<file path="src/rtl/des_pkg.sv">
// des_pkg -- shared definitions for the iterative DES round controller.
//   Block/half widths, the default round count, the controller state
//   encoding and the final-permutation index table.
//   Bit order throughout: vector bit i carries DES bit i+1.
package des_pkg;

  localparam int DES_ROUNDS = 16;
  localparam int DES_BLK_W  = 64;
  localparam int DES_HALF_W = 32;

  typedef enum logic [1:0] {
    IDLE  = 2'd0,
    ROUND = 2'd1,
    DONE  = 2'd2
  } des_state_e;

  // Final permutation, 1-based DES numbering: output DES bit i+1 takes
  // input DES bit DES_FP_TBL[i].
  localparam int DES_FP_TBL [DES_BLK_W] = '{
    40,  8, 48, 16, 56, 24, 64, 32,
    39,  7, 47, 15, 55, 23, 63, 31,
    38,  6, 46, 14, 54, 22, 62, 30,
    37,  5, 45, 13, 53, 21, 61, 29,
    36,  4, 44, 12, 52, 20, 60, 28,
    35,  3, 43, 11, 51, 19, 59, 27,
    34,  2, 42, 10, 50, 18, 58, 26,
    33,  1, 41,  9, 49, 17, 57, 25
  };

endpackage

</file>
<file path="src/rtl/des_fp.sv">
// des_fp -- DES final permutation (inverse of IP), purely combinational.
//   din  in  64  pre-output R16||L16, bit i = DES bit i+1 (R16 in [31:0])
//   dout out 64  FP(din), same bit order
module des_fp
  import des_pkg::*;
(
  input  logic [DES_BLK_W-1:0] din,
  output logic [DES_BLK_W-1:0] dout
);

  for (genvar gi = 0; gi < DES_BLK_W; gi++) begin : g_bit
    assign dout[gi] = din[DES_FP_TBL[gi] - 1];
  end

endmodule

</file>
<file path="src/rtl/des_ip.sv">
// des_ip -- DES initial permutation, purely combinational.
//   din  in  64  block, bit i = DES bit i+1
//   dout out 64  IP(din), same bit order
module des_ip (
  input  logic [63:0] din,
  output logic [63:0] dout
);

  // Output DES bit i+1 takes input DES bit IP_TBL[i].
  localparam int IP_TBL [64] = '{
    58, 50, 42, 34, 26, 18, 10,  2,
    60, 52, 44, 36, 28, 20, 12,  4,
    62, 54, 46, 38, 30, 22, 14,  6,
    64, 56, 48, 40, 32, 24, 16,  8,
    57, 49, 41, 33, 25, 17,  9,  1,
    59, 51, 43, 35, 27, 19, 11,  3,
    61, 53, 45, 37, 29, 21, 13,  5,
    63, 55, 47, 39, 31, 23, 15,  7
  };

  for (genvar gi = 0; gi < 64; gi++) begin : g_bit
    assign dout[gi] = din[IP_TBL[gi] - 1];
  end

endmodule

</file>
<file path="src/rtl/des_round_ctrl.sv">
// des_round_ctrl -- iterative DES controller, one Feistel round per clock.
//   Accepts a block on a valid/ready handshake, applies IP, runs ROUNDS
//   rounds through an external combinational f, applies FP and holds the
//   result on a valid/ready output handshake.
// Ports
//   clk, rst_n          clock, asynchronous active-low reset
//   in_valid/in_ready   input handshake, data_in 64-bit block
//   f_r, f_kidx         current R half and subkey index to the f datapath
//   f_out               f(R, K[f_kidx]), used in the same cycle
//   out_valid/out_ready output handshake, data_out 64-bit result
//   busy                high while rounds are running
//   decrypt             (DES_DECRYPT_EN only) per-block reverse key order
// Configuration
//   DES_DECRYPT_EN : adds the decrypt input; subkeys run ROUNDS-1 down to 0.
module des_round_ctrl
  import des_pkg::*;
#(
  parameter int ROUNDS = DES_ROUNDS
) (
  input  logic                  clk,
  input  logic                  rst_n,
  input  logic                  in_valid,
  output logic                  in_ready,
  input  logic [DES_BLK_W-1:0]  data_in,
`ifdef DES_DECRYPT_EN
  input  logic                  decrypt,
`endif
  output logic [DES_HALF_W-1:0] f_r,
  output logic [3:0]            f_kidx,
  input  logic [DES_HALF_W-1:0] f_out,
  output logic                  out_valid,
  input  logic                  out_ready,
  output logic [DES_BLK_W-1:0]  data_out,
  output logic                  busy
);

  localparam logic [1:0] ST_IDLE  = IDLE;
  localparam logic [1:0] ST_ROUND = ROUND;
  localparam logic [1:0] ST_DONE  = DONE;

  localparam logic [4:0] LAST_CNT  = 5'(ROUNDS - 1);
  localparam logic [3:0] LAST_KIDX = 4'(ROUNDS - 1);

  logic [1:0]            state_reg;
  logic [DES_HALF_W-1:0] l_reg;
  logic [DES_HALF_W-1:0] r_reg;
  logic [4:0]            cnt_reg;
`ifdef DES_DECRYPT_EN
  logic                  dec_reg;
`endif

  logic [DES_BLK_W-1:0]  ip_blk;
  logic [DES_BLK_W-1:0]  fp_blk;
  logic [DES_HALF_W-1:0] r_new;
  logic                  last_round;

  des_ip u_ip (
    .din  (data_in),
    .dout (ip_blk)
  );

  assign r_new      = l_reg ^ f_out;
  assign last_round = (cnt_reg == LAST_CNT);

  // Pre-output is R16||L16 in DES order: R16 (this cycle's new R) lands in
  // the low half, L16 (current R) in the high half -- the final swap.
  des_fp u_fp (
    .din  ({r_reg, r_new}),
    .dout (fp_blk)
  );

  assign f_r  = r_reg;
  assign busy = (state_reg == ST_ROUND);

  // Subkey index is only meaningful in ROUND; elsewhere it parks at 0.
  always_comb begin
    f_kidx = 4'd0;
    if (state_reg == ST_ROUND) begin
`ifdef DES_DECRYPT_EN
      f_kidx = dec_reg ? (LAST_KIDX - cnt_reg[3:0]) : cnt_reg[3:0];
`else
      f_kidx = cnt_reg[3:0];
`endif
    end
  end

  always_ff @(posedge clk or negedge rst_n) begin
    if (!rst_n) begin
      state_reg <= ST_IDLE;
      l_reg     <= '0;
      r_reg     <= '0;
      cnt_reg   <= '0;
      in_ready  <= 1'b0;
      out_valid <= 1'b0;
      data_out  <= '0;
`ifdef DES_DECRYPT_EN
      dec_reg   <= 1'b0;
`endif
    end else begin
      case (state_reg)
        ST_IDLE: begin
          if (in_valid && in_ready) begin
            l_reg     <= ip_blk[DES_HALF_W-1:0];
            r_reg     <= ip_blk[DES_BLK_W-1:DES_HALF_W];
            cnt_reg   <= '0;
            in_ready  <= 1'b0;
            state_reg <= ST_ROUND;
`ifdef DES_DECRYPT_EN
            dec_reg   <= decrypt;
`endif
          end else begin
            // in_ready is registered, so it rises one cycle into IDLE.
            in_ready <= 1'b1;
          end
        end
        ST_ROUND: begin
          l_reg <= r_reg;
          r_reg <= r_new;
          if (last_round) begin
            data_out  <= fp_blk;
            out_valid <= 1'b1;
            state_reg <= ST_DONE;
          end else begin
            // Counter holds at ROUNDS-1 instead of wrapping.
            cnt_reg <= cnt_reg + 5'd1;
          end
        end
        ST_DONE: begin
          if (out_ready) begin
            out_valid <= 1'b0;
            in_ready  <= 1'b1;
            state_reg <= ST_IDLE;
          end
        end
        default: begin
          state_reg <= ST_IDLE;
          in_ready  <= 1'b0;
          out_valid <= 1'b0;
        end
      endcase
    end
  end

endmodule
</file>
<file path="config.mk">
export PLATFORM = asap7
export DESIGN_NAME = des_round_ctrl
export DESIGN_NICKNAME = d
export VERILOG_FILES = /design/src/rtl/des_pkg.sv /design/src/rtl/des_fp.sv /design/src/rtl/des_ip.sv /design/src/rtl/des_round_ctrl.sv
export SDC_FILE = /design/constraint.sdc
export NUM_CORES = 1
export LEC_CHECK = 0
export BUFFER_PORTS_ARGS = -buffer_cell BUFx4_ASAP7_75t_R
export CAP_MARGIN = 30
export CELL_PAD_IN_SITES_DETAIL_PLACEMENT = 1
export CELL_PAD_IN_SITES_GLOBAL_PLACEMENT = 2
export CORE_AREA = 1 1 19.6 19.8
export CORNER = WC
export DETAILED_ROUTE_END_ITERATION = 10
export DIE_AREA = 0 0 20.6 20.8
export PLACE_DENSITY_LB_ADDON = 0.1
export SLEW_MARGIN = 20
export SYNTH_ARGS = -nofsm -noshare
export SYNTH_HDL_FRONTEND = slang
export SYNTH_SLANG_ARGS = --single-unit
</file>
<file path="constraint.sdc">
# times in ps, capacitances in fF
create_clock -name clk -period 380 [get_ports clk]
set_input_delay 19 -clock clk [delete_from_list [all_inputs] [get_ports clk]]
set_output_delay 19 -clock clk [all_outputs]
set_load 2 [all_outputs]
</file>
Yosys cells after proc, flatten, opt, wreduce, memory -nomap -nowiden
Cells that the tools add are included.
- $add $sub $neg: 1
- $mul: 0
- div/mod/pow operators: 0
- magnitude comparators: 0
- equality and inequality tests: 7
- shift operators: 0
- muxes and demuxes: 18
- bitwise operators: 3
- reductions and logical operators: 9
- operators with widths (kind ; count):
    32-bit one-hot mux with 2 select lines ; 2
    32-bit 2-to-1 mux ; 2
    32-bit XOR ; 1
    5-bit 2-to-1 mux ; 2
    5-bit one-hot mux with 2 select lines ; 1
    3-bit AND reduction ; 3
    2-bit 2-to-1 mux ; 3
    2-bit inequality test, second input constant ; 3
    1-bit one-hot mux with 3 select lines ; 2
    2-bit one-hot mux with 3 select lines ; 1
    2-bit AND reduction ; 3
    5-bit by 1-bit adder with 5-bit output, second input constant ; 1
    5-bit by 4-bit equality test with 1-bit output, second input constant ; 1
    1-bit 2-to-1 mux ; 4
    4-bit 2-to-1 mux ; 1
    2-bit by 1-bit equality test with 1-bit output, second input constant ; 1
    2-bit equality test, second input constant ; 1
    2-bit zero test ; 1
    2-bit by 1-bit inequality test with 1-bit output, second input constant ; 1
    1-bit inverter ; 2
    2-bit nonzero test ; 1
    1-bit logical AND ; 1
- register bits after elaboration: 137
- bits in latches: 0
- bits in writable memories: 0
- memory bits (read-only): 0
- input port bits: 100
- output and inout bits: 103
- memories: 0

Depth between registers and ports, before layout
Gate-level depths: netlist of the first run.
- depth in word-level cells: 3
- depth in mapped cells: 7
- gate-level depth less buffers: 5

Hierarchy
Synthesis of the first run repeated with hierarchy kept, for this count alone.
- cell total of the unflattened synthesis: 874
- area, all modules: 114.584 sq um
- modules (own cells, without submodules) (module ; instances ; cells an instance ; area each (sq um) ; seq. area each (sq um)):
    des_round_ctrl ; 1 ; 746 ; 105.253 ; 51.934
    des_fp ; 1 ; 64 ; 4.666 ; 0.000
    des_ip ; 1 ; 64 ; 4.666 ; 0.000

Worst setup path before layout of the first run
Ideal clock, no wire load.
- path kind: register -> register
- from: register cnt_reg[2]
- to: register data_out[16]
- library setup time: 34.1 ps
- arrival time: 389.1 ps
- required time: 345.9 ps
- setup slack: -43.2 ps
- cell stages (with the launch flop): 7
- buffers on the path: 2
- clock period less this slack: 423.2 ps
- cell sequence: DFFASRHQNx1 -> OR4x1 -> OR4x1 -> BUFx6f -> BUFx3 -> NAND2x1 -> OA21x2
- longest elaborated chain between the ends: 2
- RTL lines (what ; RTL line ; RTL):
    from (decl) ; des_round_ctrl.sv:47 ; logic [4:0] cnt_reg;
    from (signal assigned) ; des_round_ctrl.sv:125 ; cnt_reg <= cnt_reg + 5'd1;
    5-bit by 4-bit equality test with 1-bit output ; des_round_ctrl.sv:63 ; assign last_round = (cnt_reg == LAST_CNT);
    2-bit AND reduction (no line) ; n/a ;
    to (signal assigned) ; des_round_ctrl.sv:120 ; data_out <= fp_blk;
    to (decl) ; des_round_ctrl.sv:33 ; output logic [DES_BLK_W-1:0] data_out,
Every way passes these cells.
A chain may end at the register's enable or synchronous reset.

Worst setup path after layout of the first run
- from: register cnt_reg[3]
- to: register data_out[21]
The elaborated chain is that of the path after synthesis.

==> key figures, run 1 <==
Status
  – Outcome: finished, violations left
  – Failing checks: setup timing

Logic synthesis
  – Top-count cell post-synth: INVx1
  – Post-synth top area share: 0.476
  – Xor-xnor portion of the synthesized cell area: 0.0485
  – Post-synthesis adder-cell area fraction: 0
  – Async SR Flop Fraction: 1.00
  – Top cells by area, synth: DFFASRHQNx1 (48%), OA21x2 (8.4%), AO21x1 (7.9%), INVx1 (6.3%), BUFx2 (5.3%)
  – Sequential cell area fraction in the yosys report: 0.476
  – Predominant post-synthesis flop cell: DFFASRHQNx1
  – Average instance area after synthesis: 0.136 um^2
  – Most frequent cells after synthesis: INVx1 (158), DFFASRHQNx1 (137), AO21x1 (99)
  – Largest family of logic cells by synthesized area: compound AO/OA/AOI/OAI gates
  – Post-synthesis cell type count: 24
  – Post-synthesis compound-gate area fraction: 0.254
  – Yosys warning total: 1
  – Yosys reg bits: 137
  – Largest area contributor in the netlist: DFFASRHQNx1
  – Cell count after synthesis: ~800
  – Post-Syn Area: approximately 110 um^2
  – Simple-Gate Fraction of Synth Area: 0.0926

Detailed routing
  – Avg WL per Cell: roughly 2.1 um
  – Initial drt markers: 234
  – Via/cell ratio: 6.13
  – M3 wire length: 1.61 mm
  – DRT antenna net count: 0
  – M4 routed WL: approximately 190 um
  – Detailed-route via count: 9239
  – Total Wirelength: around 3.2 mm
  – WL M2: between 1 and 1.5 mm
  – DRC viols: 0
  – 1st-pass router iterations: 3

Place
  – GP Congestion: 0.527
  – Dpl hpwl: 2.08 mm
  – Worst slack at placement: -18.7 ps
  – Cells after DPL: 1231
  – Port buffer count: 202

Die
  – Core area: 345 um^2
  – # IOs: 203
  – Die extent in y: 20.8 um
  – Die area: 428 um^2
  – Starting Density: 0.316
  – Die width: 20.6 um
  – # rows: 69

CTS
  – CTS clk-pin slew, worst paths: 22 ps
  – Inserted Clock Buffers: 17
  – Clock root cell: BUFx4
  – CTS sink count: 137
  – CTS Buffer Depth: 2
  – CTS tree: built
  – H-Tree Depth: 4
  – Clk Latency, worst-skew pair: around 130 ps

Worst setup path
  – Setup crit start kind: flip-flop
  – CP Capture Type: flip-flop
  – Crit Path Class: reg -> reg
  – WP data required: approximately 470 ps
  – Critical path arrival: 496 ps
  – Critical path fanouts, max: 15

STA
  – Min Hold Slack: about 11 ps
  – # setup viols final: 102
  – Max Freq: 2480 MHz
  – Min Clock Period, post-route: 404 ps
  – Worst slew margin: 0.587
  – Final Hold Fails: 0
  – Max Slew Vio Count: 0
  – RSZ-0062 raised after global routing: yes
  – Final Worst Setup Slack: -23.8 ps
  – Skew final: 7.83 ps
  – Sum Neg Setup Slack: -1737 ps
  – Fin crit share: 1.06
  – Actual slew at the worst max-slew pin: 132 ps

Layout
  – Antenna cells: 0
  – Max reg flops: 64
  – Fin nets: between 1000 and 1500
  – Fraction of layout cells with a size suffix above 1: 0.507
  – Final Non-Filler Cells: 1506
  – Fillers: 2373
  – Multi-input combinational cell area: 44.0 um^2
  – Reg area: 51.9 um^2
  – Layout area overhead: 50.4%

Hold path
  – Worst hold path type: in -> reg

GRT
  – GRT Util Overall: 0.0911
  – Remaining Overflow, GRT: 0
  – Vias in the first global route: about 9000
  – Pin count of the biggest net entering global routing: 49
  – Global-route wire length before repair: 4.87 mm

Pwr
  – Leak: 1780 nW
  – Total Power: about 2.6 mW
  – Pwr Density: 15900 mW/mm^2
  – VDD IR max: 3.47 mV

Flow run
  – Max_cap viols: 0
==> through the flow <==
step	cell area, um^2	utilization
3_5_place_dp	138	0.399
2_1_floorplan	116	-
3_3_place_gp	138	0.399
4_1_cts	162	0.469
5_1_grt	164	0.476
6_report	164	0.476
==> kinds of logic after synthesis <==
family	Yosys count
AOI/OAI and AO/OA	268
buffers and inverters	249
DFF	137
and+or+nand+nor	115
xor gates and xnor gates	33
other	1
==> critical path, stage by stage, from the launching register on <==
cell         delay, ps
DFFASRHQNx1         93
OR4x1               69
OR4x1               59
BUFx6f              42
BUFx6f              44
AND2x2              40
AOI21x1             17
==> power breakdown <==
| group | internal (mW) | total, mW | switching, mW | leakage, nW |
|---|---|---|---|---|
| sequential | 0.614 | 0.721 | 0.107 | 356 |
| clock | 0.224 | 0.355 | 0.131 | 110 |
| combinational | 0.875 | 1.53 | 0.654 | 1310 |
==> area by class of cell <==
cell class / instances / area share
Inverter: 158 / 0.0423
Tap cell: 138 / 0.0245
Timing Repair Buffer: 489 / 0.279
Clock inverter: 3 / 0.00142
Clock buffer: 28 / 0.0321
Sequential cell: 137 / 0.316
Multi-Input combinational cell: 416 / 0.268
Tie cell: 137 / 0.0365
==> what timing repair did <==
item | CTS | global route
hold buffers | 211 | 10
cloned | 4 | 4
setup endpoints to repair | 106 | 136
setup buffers | 14 | 4
endpoints found under the hold margin | 210 | 10
pin swaps | 1 | 32
==> cell usage in the layout (no fill, tap or decap), types with 23 or more instances in the layout <==
master       netlist  final
INVx1            158    156
NAND2x1           51     41
DFFASRHQNx1      137    137
TIEHIx1            1    137
BUFx4              0    199
BUFx10             0     23
BUFx2             80    245
AO21x1            99     98
AND3x1            35     34
OA21x2            90     90
==> layer usage <==
layer,global-route usage,vias up,share of wire
M6,0,0,0
M4,0.0234,130,0.059
M2,0.204,5177,0.41
M5,0.0277,0,0.037
M7,0,-,0
M1,-,3488,-
M3,0.189,444,0.50
==> worst paths after layout <==
check	start	to	slack, ps	cells past startpoint
worst max register to register	cnt_reg[3]	data_out[21]	-24	6
min in group asynchronous	rst_n	data_out[57]	21	6
worst min register to register	f_r[1]	f_r[1]	100	2
max in group asynchronous	rst_n	l_reg[22]	264	7
worst min-delay path	f_out[16]	data_out[61]	11	4
worst max-delay path	cnt_reg[3]	data_out[21]	-24	6
(Power assumes the default switching activity.)
==> inputs of run 2 (changes only) <==
--- a/config.mk
+++ b/config.mk
@@ -13,7 +13,7 @@
 export CORNER = WC
 export DETAILED_ROUTE_END_ITERATION = 10
 export DIE_AREA = 0 0 20.6 20.8
-export PLACE_DENSITY_LB_ADDON = 0.1
+export PLACE_DENSITY_LB_ADDON = 0.3
 export SLEW_MARGIN = 20
 export SYNTH_ARGS = -nofsm -noshare
 export SYNTH_HDL_FRONTEND = slang
==> run 2 against run 1 <==
The run ends with hold timing, setup timing unresolved. Clock-buffer cell count is 2 lower. Combinational power shrank 3%. Sequential share of layout area up 0.15 points. Critical path type unchanged. Largest power group unchanged.
==> key figures, run 2 (same netlist as run 1, synthesis figures left out) <==
STA
  – Skew final: 10.0 ps
  – Min Clock Period, post-route: 420 ps
  – Max Freq: between 2000 and 2500 MHz
  – RSZ-0062 raised after global routing: yes
  – # setup viols final: 69
  – Final Worst Setup Slack: -40.4 ps
  – Sum Neg Setup Slack: -2092 ps
  – Fin crit share: 1.11
  – Max Slew Vio Count: 0
  – Worst slew margin: 0.444
  – Actual slew at the worst max-slew pin: about 180 ps
  – Min Hold Slack: -1.84 ps
  – Final Hold Fails: 1

Hold path
  – Worst hold path type: in -> async

Pwr
  – Sw frac: 0.349
  – Switching pwr: approximately 0.9 mW
  – Combinational share of power: 0.586
  – P_int: 1.66 mW
  – Clock share of power: 0.130
  – Leak: about 1800 nW
  – Fraction of power consumed by sequential logic: 0.283
  – Pwr Density: 15600 mW/mm^2
  – VDD IR max: 3.78 mV

Worst setup path
  – Setup crit start kind: flip-flop
  – Critical path fanouts, max: 8
  – WP data required: roughly 470 ps
  – R2R Setup Slk: -40 ps
  – CP Capture Type: flip-flop
  – Crit Path Class: reg -> reg
  – Critical path arrival: 512 ps

Layout
  – Commonest non-fill, non-tap cell in the layout: BUFx2
  – Max reg flops: 64
  – Fraction of layout cells with a size suffix above 1: 0.511
  – Most frequent cells in the layout: BUFx2 (250), BUFx4 (198), INVx1 (156), DFFASRHQNx1 (137), TIEHIx1 (137)
  – Fin nets: 1458
  – Antenna cells: 0
  – Layout area overhead: 49.7%

Die
  – Core area: 345 um^2
  – # rows: 69
  – Starting Density: 0.316
  – # IOs: ~200
  – Die area: 428 um^2
  – Die extent in y: 20.8 um
  – Die width: 20.6 um

Detailed routing
  – 1st-pass router iterations: 4
  – Detailed-route via count: 9331
  – Total Wirelength: approximately 3.2 mm
  – DRT antenna net count: 0
  – Via/cell ratio: 6.19
  – Avg WL per Cell: about 2.1 um
  – DRC viols: 0
  – Initial drt markers: 175

GRT
  – Global-route wire length before repair: 4.80 mm
  – Vias in the first global route: 9036
  – GRT Util Overall: 0.0886
  – Remaining Overflow, GRT: 0
  – Pin count of the biggest net entering global routing: 71

CTS
  – CTS tree: built
  – CTS sink count: 137
  – CTS Buffer Depth: 2
  – Clk Latency, worst-skew pair: ~130 ps
  – Clock root cell: BUFx4
  – Inserted Clock Buffers: 17
  – CTS clk-pin slew, worst paths: 23 ps
  – H-Tree Depth: 4

Place
  – GP Congestion: 0.527
  – Port buffer count: 202
  – Dpl hpwl: around 2.1 mm

Flow run
  – Max_cap viols: 0

Status
  – Outcome: finished, violations left
  – Failing checks: hold timing, setup timing
-- run 2: cell count changes in the layout (fill, tap and decap cells not counted), sizes merged --
cell,previous run,this run
INV,161,163
-- run 2: what timing repair did --
item / 4_1_cts / 5_1_grt
endpoints found under the hold margin: 168 / 8
endpoints found under the setup margin: 70 / 128
hold buffers: 208 / 8
cloned: 1 / 4
pin swaps: 1 / 1
setup buffers: 13 / 11
-- run 2: worst paths after layout --
path | start | endpoint | depth (start not counted)
worst max register to register | cnt_reg[3] | data_out[26] | 7
worst min register to register | f_r[10] | f_r[10] | 2
max in group asynchronous | rst_n | data_out[4] | 6
min in group clk | out_ready | state_reg[1] | 6
worst max-delay path | cnt_reg[3] | data_out[26] | 7
worst min-delay path | rst_n | l_reg[14] | 5
-- run 2: layer usage --
metal  wire (um)  part of all wire  track usage  vias up
M6             0                 0            0        0
M7             0                 0            0        -
M3          1620              0.50        0.187      471
M4           223             0.069       0.0250      121
M1             -                 -            -     3492
M2          1270              0.40        0.197     5247
M5            93             0.029       0.0206        0
-- run 2: power by group through the flow --
stage / Sequential (mW) / Clock [mW] / Combinational, mW
after global placement: 0.729 / 0 / 1.34
after floorplan: 0.714 / 0 / 1.03
after CTS: 0.723 / 0.336 / 1.46
after detailed placement: 0.729 / 0 / 1.35
after global routing: 0.732 / 0.347 / 1.57
final: 0.721 / 0.332 / 1.49
-- run 2: metrics by stage --
stage | cells | util | total power [mW] | instance area [um^2] | worst slack [ps]
2_1_floorplan | 939 | - | 1.74 | 116 | -33.2
4_1_cts | 1485 | 0.464 | 2.52 | 160 | -33.9
3_5_place_dp | 1232 | 0.399 | 2.08 | 138 | -33.7
6_report | 1508 | 0.474 | 2.55 | 163 | -40.4
5_1_grt | 1508 | 0.474 | 2.65 | 163 | -49.3
3_3_place_gp | 1232 | 0.399 | 2.07 | 138 | -28.4
-- run 2: worst max-delay path, cell delays in order, from the launching register on --
cell and delay, ps:
DFFASRHQNx1 93, OR4x1 70, OR4x2 80, BUFx6f 36
BUFx6f 27, BUFx12f 29, NAND2x2 14, OA21x2 34
-- run 2: final cells by class --
class | count | area, um^2
multi-input cells | 416 | 44.3
clock inverters | 5 | 0.394
fillers | 2397 | 182
flip-flops and latches | 137 | 51.9
clock buffers | 26 | 4.62
tie cells | 137 | 5.99
well taps | 138 | 4.02
repair buffers | 491 | 45.2
inverters | 158 | 6.95
==> inputs of run 3 (changes only) <==
--- a/config.mk
+++ b/config.mk
@@ -9,12 +9,14 @@
 export CAP_MARGIN = 30
 export CELL_PAD_IN_SITES_DETAIL_PLACEMENT = 1
 export CELL_PAD_IN_SITES_GLOBAL_PLACEMENT = 2
-export CORE_AREA = 1 1 19.6 19.8
+export CORE_AREA = 1 1 20.1 20.3
 export CORNER = WC
 export DETAILED_ROUTE_END_ITERATION = 10
-export DIE_AREA = 0 0 20.6 20.8
-export PLACE_DENSITY_LB_ADDON = 0.3
+export DIE_AREA = 0 0 21.1 21.3
+export PLACE_DENSITY_LB_ADDON = 0.1
 export SLEW_MARGIN = 20
 export SYNTH_ARGS = -nofsm -noshare
 export SYNTH_HDL_FRONTEND = slang
+export SYNTH_HIERARCHICAL = 1
+export SYNTH_MINIMUM_KEEP_SIZE = 0
 export SYNTH_SLANG_ARGS = --single-unit
==> run 3 against run 2 <==
The flow finishes with violations (setup timing). Combinational power about the same. Synthesized cell count up 8.8%. Register-to-register slack better by 16 ps. Clock-buffer cell count up 3. Clock power up 9.6%. First-iteration DRC count down 19%. Largest cell class unchanged. Maximum frequency up 3.9%. Clock skew down 2.5 ps. Final area down 1.9%. Critical path depth down 1. Critical path type unchanged. Global-route usage down 0.36 points. Routed wire length down 0.93%. Critical endpoint is now data_out[1].
==> key figures, run 3 <==
Logic synthesis
  – Predominant post-synthesis flop cell: DFFASRHQNx1
  – Post-synthesis compound-gate area fraction: 0.241
  – Largest family of logic cells by synthesized area: compound AO/OA/AOI/OAI gates
  – Async SR Flop Fraction: 1.00
  – Yosys reg bits: 137
  – Post-Syn Area: 115 um^2
  – Simple-Gate Fraction of Synth Area: 0.0867
  – Yosys warning total: 34
  – Most frequent cells after synthesis: BUFx2 (177), DFFASRHQNx1 (137), INVx1 (136)
  – Top-count cell post-synth: BUFx2
  – Post-synthesis cell type count: 20
  – Average instance area after synthesis: 0.131 um^2
  – Xor-xnor portion of the synthesized cell area: 0.0462
  – Cell count after synthesis: 874
  – Top cells by area, synth: DFFASRHQNx1 (45%), OA21x2 (12%), BUFx2 (11%), AO21x1 (7.4%), NAND2x1 (5.3%)
  – Post-synth top area share: 0.453
  – Post-synthesis adder-cell area fraction: 0
  – Largest area contributor in the netlist: DFFASRHQNx1
  – Sequential cell area fraction in the yosys report: 0.453

CTS
  – Clock root cell: BUFx4
  – Clk Latency, worst-skew pair: 126 ps
  – CTS tree: built
  – CTS clk-pin slew, worst paths: between 20 and 25 ps
  – CTS Buffer Depth: 2
  – H-Tree Depth: 4
  – Inserted Clock Buffers: 17
  – CTS sink count: roughly 140

Place
  – Port buffer count: 202
  – Cells after DPL: 1212
  – Dpl hpwl: 2.06 mm
  – GP Congestion: 0.538
  – Worst slack at placement: -16.1 ps

Die
  – Core area: 365 um^2
  – Die extent in y: 21.3 um
  – # rows: 71
  – # IOs: 203
  – Starting Density: 0.314
  – Die width: ~21 um
  – Die area: about 450 um^2

Worst setup path
  – Critical path arrival: 498 ps
  – Setup crit start kind: flip-flop
  – Critical path fanouts, max: 14
  – CP Capture Type: flip-flop
  – CP Buf/Inv Count: 2
  – Setup crit start: cnt_reg[3]
  – Reg2reg path depth: 6
  – R2R Path End: data_out[1]
  – Top cell by count, worst path: OR4x1
  – RR Startpoint: cnt_reg[3]
  – WP data required: about 470 ps
  – Setup crit end: data_out[1]
  – R2R Setup Slk: -24 ps
  – Crit-path leading delay family: simple AND/OR/NAND/NOR gates
  – CP peak stage delay: between 90 and 100 ps
  – Crit Path Class: reg -> reg
  – CP Cell Sequence: OR4x1 > OR4x1 > BUFx10 > BUFx6f > NAND2x1 > OA21x2
  – Cell count along the critical path: 6
  – Slowest stage cell, crit path: DFFASRHQNx1

STA
  – Worst slew margin: 0.313
  – Max Freq: 2470 MHz
  – # setup viols final: between 100 and 150
  – Actual slew at the worst max-slew pin: 220 ps
  – Skew final: 7.48 ps
  – Max Slew Vio Count: 0
  – Min Clock Period, post-route: 404 ps
  – RSZ-0062 raised after global routing: yes
  – Final Hold Fails: 0
  – Final Worst Setup Slack: -24.5 ps
  – Min Hold Slack: 7.24 ps
  – Fin crit share: 1.06

Layout
  – Final Non-Filler Cells: 1465
  – Fillers: 2430
  – Fin nets: ~1400
  – Antenna cells: 0
  – Fin util: 0.439
  – Commonest non-fill, non-tap cell in the layout: BUFx2
  – Max reg flops: 64
  – Layout area overhead: 39.9%
  – Fraction of layout cells with a size suffix above 1: 0.534
  – Most frequent cells in the layout: BUFx2 (227), BUFx4 (200), DFFASRHQNx1 (137), TIEHIx1 (137)

Pwr
  – Total Power: 2.58 mW
  – VDD IR max: ~3.6 mV
  – Leak: 1720 nW
  – Pwr Density: 16100 mW/mm^2

GRT
  – GRT Util Overall: 0.0850
  – Global-route wire length before repair: about 4.8 mm
  – Remaining Overflow, GRT: 0
  – Vias in the first global route: approximately 8700
  – Pin count of the biggest net entering global routing: 39

Detailed routing
  – Detailed-route via count: 8940
  – WL M2: 1.35 mm
  – M4 routed WL: a little over 200 um
  – Via/cell ratio: roughly 6.1
  – Total Wirelength: 3.18 mm
  – DRC viols: 0
  – DRT antenna net count: 0
  – Avg WL per Cell: about 2.2 um
  – M3 wire length: 1.53 mm
  – Initial drt markers: 142
  – 1st-pass router iterations: 3

Hold path
  – Worst hold path type: in -> async

Status
  – Failing checks: setup timing
  – Outcome: finished, violations left

Flow run
  – Max_cap viols: 0
## run 3: worst min path at each step
stage,startpoint,end,cells after the start
floorplan,rst_n,cnt_reg[0],0
global placement,rst_n,f_r[8],1
global route,f_out[19],data_out[37],4
detailed placement,rst_n,l_reg[9],1
finish,rst_n,data_out[6],5
CTS,f_out[0],data_out[57],4
## run 3: through the flow
| step | instance area (um^2) | setup TNS [ps] |
|---|---|---|
| after floorplan | 121 | -2921 |
| after global placement | 136 | -471 |
| after detailed placement | 136 | -742 |
| after CTS | 157 | -1459 |
| after global routing | 160 | -3171 |
| final | 160 | -1746 |
## run 3: layout make-up
type | instances | area [um^2] | area share
timing repair buffer | 467 | 43.4 | 0.271
tie | 137 | 5.99 | 0.0374
tap | 142 | 4.14 | 0.0258
clock buffer | 29 | 5.50 | 0.0343
sequential | 137 | 51.9 | 0.324
inverter | 136 | 6.05 | 0.0378
multi-input combinational | 415 | 43.1 | 0.269
clock inverter | 2 | 0.160 | 0.00100
## run 3: report_power, final
group	internal, mW	switching (mW)	total (mW)
logic	0.864	0.621	1.49
registers	0.620	0.105	0.725
clock network	0.233	0.131	0.364
## run 3: layer usage
layer	part of all wire	vias to the layer above	track usage
M1	-	3396	-
M2	0.42	5048	0.196
M3	0.48	383	0.169
M4	0.064	113	0.0304
M5	0.030	0	0.0214
M6	0	0	0
M7	0	-	0
## run 3: kinds of logic (layout without fill, tap and decap cells)
| group | count (synthesis) | after routing |
|---|---|---|
| buffers and inverters | 321 | 634 |
| AOI/OAI and AO/OA | 269 | 269 |
| DFF | 137 | 137 |
| and+or+nand+nor | 113 | 113 |
| xor gates and xnor gates | 33 | 33 |
| other | 1 | 137 |
## run 3: timing repair
action / in CTS / in global routing
setup buffers: 13 / 4
pin swaps: 2 / 3
endpoints found under the setup margin: 68 / 137
endpoints found under the hold margin: 236 / 26
resized for setup: 24 / 29
gates cloned: 3 / 3
hold buffers: 173 / 26
## run 3: worst reg2reg max path: cells and delay by family, from the launching register on
kind / cells / stage delay (ps)
DFF: 1 / 93
buffers and inverters: 2 / 96
and+or+nand+nor: 3 / 150
AOI/OAI and AO/OA: 1 / 34
